File: src/rtl/detector_jogada.sv
// detector_jogada: synchronises and debounces the 9 board buttons, accepting a single clean press as a move.
// Optional DETECTOR_ERRO_EN adds erro_multiplo, a 1-cycle pulse on entry to BLOQUEADO.
module detector_jogada #(
    parameter int DEBOUNCE_CICLOS = 50000
) (
    input  logic       clock,
    input  logic       reset,
    input  logic       zera,
    input  logic [8:0] botoes,
    output logic [8:0] jogada,
    output logic [3:0] jogada_idx,
    output logic       tem_jogada,
`ifdef DETECTOR_ERRO_EN
    output logic       erro_multiplo,
`endif
    output logic [3:0] db_estado
);
    typedef enum logic [2:0] {
        OCIOSO    = 3'd0,
        FILTRANDO = 3'd1,
        VALIDO    = 3'd2,
        SOLTAR    = 3'd3,
        BLOQUEADO = 3'd4
    } estado_t;
    localparam int CW = $clog2(DEBOUNCE_CICLOS + 1);
    localparam logic [CW-1:0] MAXC = CW'(DEBOUNCE_CICLOS);
    localparam logic [CW-1:0] ULTIMO = CW'(DEBOUNCE_CICLOS - 1);
    estado_t estado, prox;
    logic [CW-1:0] cnt, cnt_prox, cnt_inc;
    logic [8:0] s1, s2, cand, cand_prox;
    logic vazio, multiplo, unico, ultimo;
    function automatic logic [3:0] indice(input logic [8:0] c);
        indice = 4'd0;
        for (int i = 0; i < 9; i++)
            if (c[i]) indice = 4'(i + 1);
    endfunction
    assign vazio    = s2 == 9'd0;
    assign multiplo = (s2 & (s2 - 9'd1)) != 9'd0;
    assign unico    = !vazio && !multiplo;
    assign ultimo   = cnt == ULTIMO;
    assign cnt_inc  = (cnt == MAXC) ? cnt : cnt + 1'b1;
    always_ff @(posedge clock or negedge reset) begin
        if (!reset) begin
            s1     <= '0;
            s2     <= '0;
            estado <= SOLTAR;
            cnt    <= '0;
            cand   <= '0;
            jogada <= '0;
        end else if (zera) begin
            s1     <= '0;
            s2     <= '0;
            estado <= SOLTAR;
            cnt    <= '0;
            cand   <= '0;
            jogada <= '0;
        end else begin
            s1     <= botoes;
            s2     <= s1;
            estado <= prox;
            cnt    <= cnt_prox;
            cand   <= cand_prox;
            jogada <= (prox == VALIDO) ? cand : jogada;
        end
    end
    always_comb begin
        prox      = SOLTAR;
        cnt_prox  = '0;
        cand_prox = cand;
        case (estado)
            OCIOSO: begin
                cand_prox = s2;
                prox      = unico ? FILTRANDO : multiplo ? BLOQUEADO : OCIOSO;
            end
            FILTRANDO: begin
                if (multiplo) prox = BLOQUEADO;
                else if (vazio) prox = OCIOSO;
                else if (s2 != cand) begin
                    cand_prox = s2;
                    prox      = FILTRANDO;
                end else begin
                    cnt_prox = cnt_inc;
                    prox     = ultimo ? VALIDO : FILTRANDO;
                end
            end
            VALIDO:    prox = SOLTAR;
            SOLTAR: begin
                cnt_prox = vazio ? cnt_inc : '0;
                prox     = (vazio && ultimo) ? OCIOSO : SOLTAR;
            end
            BLOQUEADO: prox = vazio ? SOLTAR : BLOQUEADO;
            default:   prox = SOLTAR;
        endcase
    end
    // zera in the VALIDO cycle cancels the strobe before the control unit can see it
    always_comb begin
        tem_jogada = (estado == VALIDO) && !zera;
        jogada_idx = indice(jogada);
        db_estado  = {1'b0, estado};
    end
`ifdef DETECTOR_ERRO_EN
    always_ff @(posedge clock or negedge reset) begin
        if (!reset) erro_multiplo <= 1'b0;
        else erro_multiplo <= !zera && (prox == BLOQUEADO) && (estado != BLOQUEADO);
    end
`endif
endmodule

File: config.mk
export PLATFORM = ihp-sg13g2
export DESIGN_NAME = detector_jogada
export DESIGN_NICKNAME = d
export VERILOG_FILES = /design/src/rtl/detector_jogada.sv
export SDC_FILE = /design/constraint.sdc
export NUM_CORES = 1
export LEC_CHECK = 0
export BUFFER_PORTS_ARGS = -buffer_cell sg13g2_buf_2
export CORE_ASPECT_RATIO = 0.8
export CORE_MARGIN = 35
export CORE_UTILIZATION = 40
export CTS_CLUSTER_SIZE = 7
export DETAILED_ROUTE_END_ITERATION = 10
export MAX_ROUTING_LAYER = Metal4
export PLACE_DENSITY_LB_ADDON = 0.12
export SYNTH_ARGS = -nofsm -noshare
export SYNTH_HDL_FRONTEND = slang
export SYNTH_SLANG_ARGS = --single-unit
File: constraint.sdc
create_clock -name clock -period 2.9 [get_ports clock]
set_input_delay 0.145 -clock clock [delete_from_list [all_inputs] [get_ports clock]]
set_output_delay 0.145 -clock clock [all_outputs]
set_load 0.02 [all_outputs]
==> flow_summary.toml, run 1 <==
[cts]
clkTransAtPathRegs_ns = 0.05
h-tree-depth = 3
cts_buffer_depth = 2
clock_sinks = 55
cts-hold-fix-buffers = 0
numCtsBuffers = 9
clk_latency_ns = 0.23
cts_tree = "done"
cts_root_buffer = "buf_4"
cts_resized = 0
postCtsSetupRepairBufs = 0

[final_layout]
seqCellArea_mm2 = 0.002694
drive_gt1_share_pct = 11.32
fill_cells = 772
syn_to_final_growth_pct = 7.915
fin_util_pct = 46.05
multiInputGateArea_mm2 = 0.002500
antenna_cells = 0
fin_nets = 393

[global_route]
grt_pass1_wl_um = 15210
grt-ovfl-total = 0
first_global_vias = 2526
grt_max_degree = 9
track_usage_pct = 5.162
grt_antenna_before_repair = 0

[floorplanning]
start_util_pct = 42.68
die_x_um = 200.6
io_pins = 30
rows = 26
well_tap_count = 0
core-area_mm2 = 0.01278
dieArea_mm2 = 0.03499
fp.dieH_um = 174.5

[run]
maxCapViolCount = 0

[sta]
finClkSkew_ns = 0.005725
hold_viol = 0
setup_viol = 0
setup_slack_ns = 0.9327
fmax_mhz = 508.3
fin_crit_sh_pct = 67.84
slew_headroom_pct = 74.88
drv_fanout = 0
slew_violations = 0
rsz0062_at_grt = "false"
min_period_ns = 1.967
worstMarginPinSlew_ns = 0.6300
tns_ns = 0

[critical_path]
crit_path_top_delay_cell = "nor4_1"
rr_startpoint = "cnt[6]"
r2r_cells = 6
worstPathMaxFanout = 6
rr_endpoint = "jogada[5]"
crit_arrival_ns = 2.08
reg2reg_slack_ns = 0.93
worst-setup-path-type = "register to register"
required_ns = 3.02
cp_common_cell = "nor4_1"
crit_path_start_kind = "register"
cp_slowest_stage_delay_ns = 0.56
crit_chain = "nand2b_1, nor4_1, nand3_1, nor4_1, buf_1, mux2_1"
end_kind = "register"

[route]
wl_per_cell_um = 25.27
first_pass_iters = 4
drcViolationCount = 0
top_layer = "Metal4"
metal4_wirelength_um = 89
wl_metal2_um = 4475
via_per_inst = 6.261
antenna_left = 0
first_iter_violations = 165
vias = 2379
wl_metal3_um = 5036
drt_wl_total_um = 9601

[min_path]
worstHoldStart = "botoes[2]"
hold_end = "s1[2]"
holdPathStages = 2
holdCritPathClass = "input port to register"

[outcome]
status = "completed"

[power_and_ir_drop]
ir_drop_v = 0.003100
seq_power_share_pct = 75.6
power_mw = 1.376
swShare_pct = 14.54
power.density_mw_per_mm2 = 233.7
switchingPower_mw = 0.2000
p_int_mw = 1.175
pwr-share-comb_pct = 4.9
power_frac_clock_pct = 19.5
p_leak_nw = 453.2

[synth]
syn-instance-count = 330
synth.cell_area_mm2 = 0.005456
syn-num-nets = 342
yosys-top-cells-area = "dfrbpq_1 (49%), nor2b_1 (8.3%), nand4_1 (3.4%)"
syn_avg_cell_area_um2 = 16.53
yosysWarnings = 1
synth_top_cell_by_area = "dfrbpq_1"
ys_types = 31
ys_seq_elements = 55
ys_seq_area_share_pct = 49.39
synth_top_area_share_pct = 49.39
synth_ff_type = "dfrbpq_1"

[placement]
dp_slack_ns = 0.9147
globalplace.congestion = 0.6064
hpwl_um = 7574
numPortBuffers = 28
[critical path: cells and delay by family (launching register included)]
kind,cells,cell delay (ns)
mux,1,0.18
flops,1,0.24
simple gates,4,1.15
buf+inv,1,0.27
[power by group through the flow]
stage | Sequential [mW] | Clock, mW | Combinational [mW]
3_3_place_gp | 1.05 | 0 | 0.0681
6_report | 1.04 | 0.268 | 0.0674
5_1_grt | 1.04 | 0.307 | 0.0746
2_1_floorplan | 1.05 | 0 | 0.0408
3_5_place_dp | 1.05 | 0 | 0.0678
4_1_cts | 1.04 | 0.281 | 0.0681
[cell usage in the layout (no fill, tap or decap), drive strengths merged]
master,count
xor2,1
tielo,1
nand4,17
buf,67
dfrbpq,55
xnor2,11
or3,2
a22oi,11
inv,15
and2,5
and4,3
or2,7
nor4,7
a221oi,10
nand3b,4
nor2,11
nand2b,7
nand2,22
and3,3
mux2,9
nor2b,50
a21o,5
nor3,8
a21oi,17
nand3,15
o21ai,17
[routing by layer]
layer,vias up,track usage (%)
Metal4,0,0
Metal5,-,-
Metal3,18,7.267
Metal1,1306,-
Metal2,1055,7.730
[stage by stage]
step	hold WS [ns]	std cells	area (µm²)
after detailed placement	0.2491	370	5752
after global routing	0.02361	380	5888
after global placement	0.2480	370	5752
after floorplan	0.2351	330	5456
final	0.05647	380	5888
after CTS	0.04082	380	5888
[cell families after synthesis]
family                    after synthesis  share of synthesized area [%]
and+or+nand+nor                       161                          27.77
AOI/OAI and AO/OA                      60                          11.87
DFF                                    55                          49.39
buffers and inverters                  32                          4.656
xor gates and xnor gates               12                          3.193
muxes                                   9                          2.993
other                                   1                         0.1330
[Yosys cell counts, types with 5 or more instances]
library cell	instances
or2_1	7
nor3_1	5
nand4_1	17
o21ai_1	17
mux2_1	9
nor2b_1	50
inv_1	14
nand2b_1	7
xnor2_1	11
dfrbpq_1	55
nand3_1	15
nand2_1	22
and2_1	5
nor4_1	7
a21o_1	5
a21oi_1	15
a22oi_1	11
buf_1	15
nor2_1	11
a221oi_1	10
[how the worst max path moves through the flow]
stage	slack (ns)	cells after the start	from	endpoint
global placement	1.01	6	s2[3]	jogada[4]
finish	0.93	6	cnt[6]	jogada[5]
global route	0.75	6	cnt[6]	jogada[4]
CTS	0.89	6	cnt[6]	jogada[4]
floorplan	1.57	7	s2[3]	cnt[10]
detailed placement	0.91	6	cnt[6]	jogada[6]
[state kept, by name, indices dropped and copies added (netlist names)]
name / count
s1: 9
s2: 9
jogada: 9
cand: 9
estado: 3
cnt: 16
[cell type report]
cell class	instances	share of cell area, %
clock inverters	1	0.09245
tie cells	1	0.1233
clock buffers	9	2.219
multi-input cells	242	42.47
inverters	14	1.294
repair buffers	58	8.043
flip-flops and latches	55	45.76
Note: power is estimated with default switching activity, not from simulation.
==> run 2: changes to the inputs <==
==> constraint.sdc (replaced) <==
create_clock -name clock -period 1.95 [get_ports clock]
set_input_delay 0.0975 -clock clock [delete_from_list [all_inputs] [get_ports clock]]
set_output_delay 0.0975 -clock clock [all_outputs]
set_load 0.02 [all_outputs]
==> run 2 against run 1 <==
Effect of this change:
- worst hold slack worse by 0.0065 ns
- sequential power up 49%
- maximum frequency up 14%
- first-iteration DRC count down 32%
- total power up 50%
- critical path type unchanged
- combinational power up 68%
- worst setup slack worse by 0.70 ns
==> flow_summary.toml, run 2 (synthesis gave the netlist of run 1 again) <==
[floorplanning]
rows = 26
fp.dieH_um = 174.5
core-area_mm2 = 0.01278
dieArea_mm2 = 0.03499
well_tap_count = 0
io_pins = 30
start_util_pct = 42.68
die_x_um = 200.6

[final_layout]
fill_cells = 764
antenna_cells = 0
syn_to_final_growth_pct = 11.01
regMostFlops = "cnt"
drive_gt1_share_pct = 11.25
largest_reg_flops = 16
final_cell_mix = "dfrbpq_1 (55), nor2b_1 (50), buf_1 (30)"
fin_nets = 404
final_common_cell = "dfrbpq_1"

[cts]
numCtsBuffers = 9
postCtsSetupRepairBufs = 0
clkTransAtPathRegs_ns = 0.05
h-tree-depth = 3
clock_sinks = 55
cts_tree = "done"
cts_buffer_depth = 2
clk_latency_ns = 0.24
cts_root_buffer = "buf_4"

[global_route]
grt_antenna_before_repair = 0
grt-ovfl-total = 0
grt_util_metal3_pct = 6.948
use_metal4_pct = 0
grt_pass1_wl_um = 15440
top_usage_layer = "Metal2"
first_global_vias = 2595
track_usage_pct = 5.147
metal2_usage_pct = 8.074
grt_max_degree = 9

[sta]
setup_viol = 0
worstMarginPinSlew_ns = 0.3915
tns_ns = 0
slew_headroom_pct = 84.39
slew_violations = 0
fin_crit_sh_pct = 88.29
rsz0062_at_grt = "false"
drv_fanout = 0
hold_viol = 0
min_period_ns = 1.722
hold_slack_ns = 0.04998
fmax_mhz = 580.9
finClkSkew_ns = 0.006974

[route]
metal4_wirelength_um = 53
first_iter_violations = 113
antenna_left = 0
wl_per_cell_um = 24.73
wl_metal2_um = 4699
vias = 2410
first_pass_iters = 4
drcViolationCount = 0
via_per_inst = 6.164
wl_metal3_um = 4918
drt_wl_total_um = 9671

[outcome]
status = "completed"

[critical_path]
crit_arrival_ns = 1.84
end_kind = "register"
cp_slowest_stage_delay_ns = 0.35
crit_chain = "nor3_2, nand4_1, a21o_1, nor4_1, buf_4, mux2_1"
required_ns = 2.07
worstPathMaxFanout = 8
crit_path_start_kind = "register"
crit_path_top_delay_cell = "nor4_1"
worst-setup-path-type = "register to register"

[placement]
globalplace.congestion = 0.6076
numPortBuffers = 28
hpwl_um = 7562

[min_path]
holdCritPathClass = "input port to asynchronous set/reset pin"

[power_and_ir_drop]
p_leak_nw = 446.2
power.density_mw_per_mm2 = 340.3
ir_drop_v = 0.003484

[run]
maxCapViolCount = 0
[run 2: per-layer routing]
| layer | share of wire (%) | up-vias |
|---|---|---|
| Metal5 | 0 | - |
| Metal4 | 0.55 | 0 |
| Metal3 | 51 | 20 |
| Metal2 | 49 | 1063 |
| Metal1 | - | 1327 |
[run 2: layout make-up]
type                            instances  area [µm²]  area share (%)
Multi-Input combinational cell        242        2500           41.28
Tie cell                                1       7.258          0.1198
Timing Repair Buffer                   69       642.3           10.61
Inverter                               14       76.20           1.258
Clock buffer                            9       130.6           2.157
Clock inverter                          1       5.443         0.08987
Sequential cell                        55        2694           44.49
[run 2: worst paths after layout]
| check | slack (ns) | endpoint | startpoint | cells past startpoint |
|---|---|---|---|---|
| max | 0.23 | jogada[0] | s2[3] | 6 |
| min | 0.05 | cand[3] | reset | 1 |
| max reg2reg | 0.23 | jogada[0] | s2[3] | 6 |
| min reg2reg | 0.26 | s2[7] | s1[7] | 1 |
| max in group asynchronous | 1.35 | cnt[13] | reset | 3 |
| min in group clock | 0.16 | jogada[5] | zera | 3 |
[run 2: where the power goes]
| group | internal [mW] | switching (mW) |
|---|---|---|
| logic | 0.0487 | 0.0640 |
| registers | 1.54 | 0.00940 |
| clock network | 0.172 | 0.229 |
[run 2: per-stage QoR]
step | total power, mW | cells | setup WS, ns | area, µm² | utilization, %
final | 2.061 | 391 | 0.2284 | 6056 | 47.37
after global routing | 2.120 | 391 | 0.04546 | 6056 | 47.37
after CTS | 2.078 | 391 | 0.2239 | 6056 | 47.37
after detailed placement | 1.670 | 372 | 0.2470 | 5773 | 45.16
after global placement | 1.671 | 372 | 0.3284 | 5773 | 45.16
after floorplan | 1.628 | 330 | 0.6238 | 5456 | -
[run 2: timing repair]
action                                 CTS  global route
gates resized for setup                  0             0
hold buffers                             9             0
endpoints found under the hold margin    9             0
[run 2: critical path: cells and delay by family, from the launching register on]
family                 cells  cell delay, ns
and+or+nand+nor            3            0.78
buffers and inverters      1            0.24
DFF                        1            0.22
AOI/OAI and AO/OA          1            0.19
muxes                      1            0.17
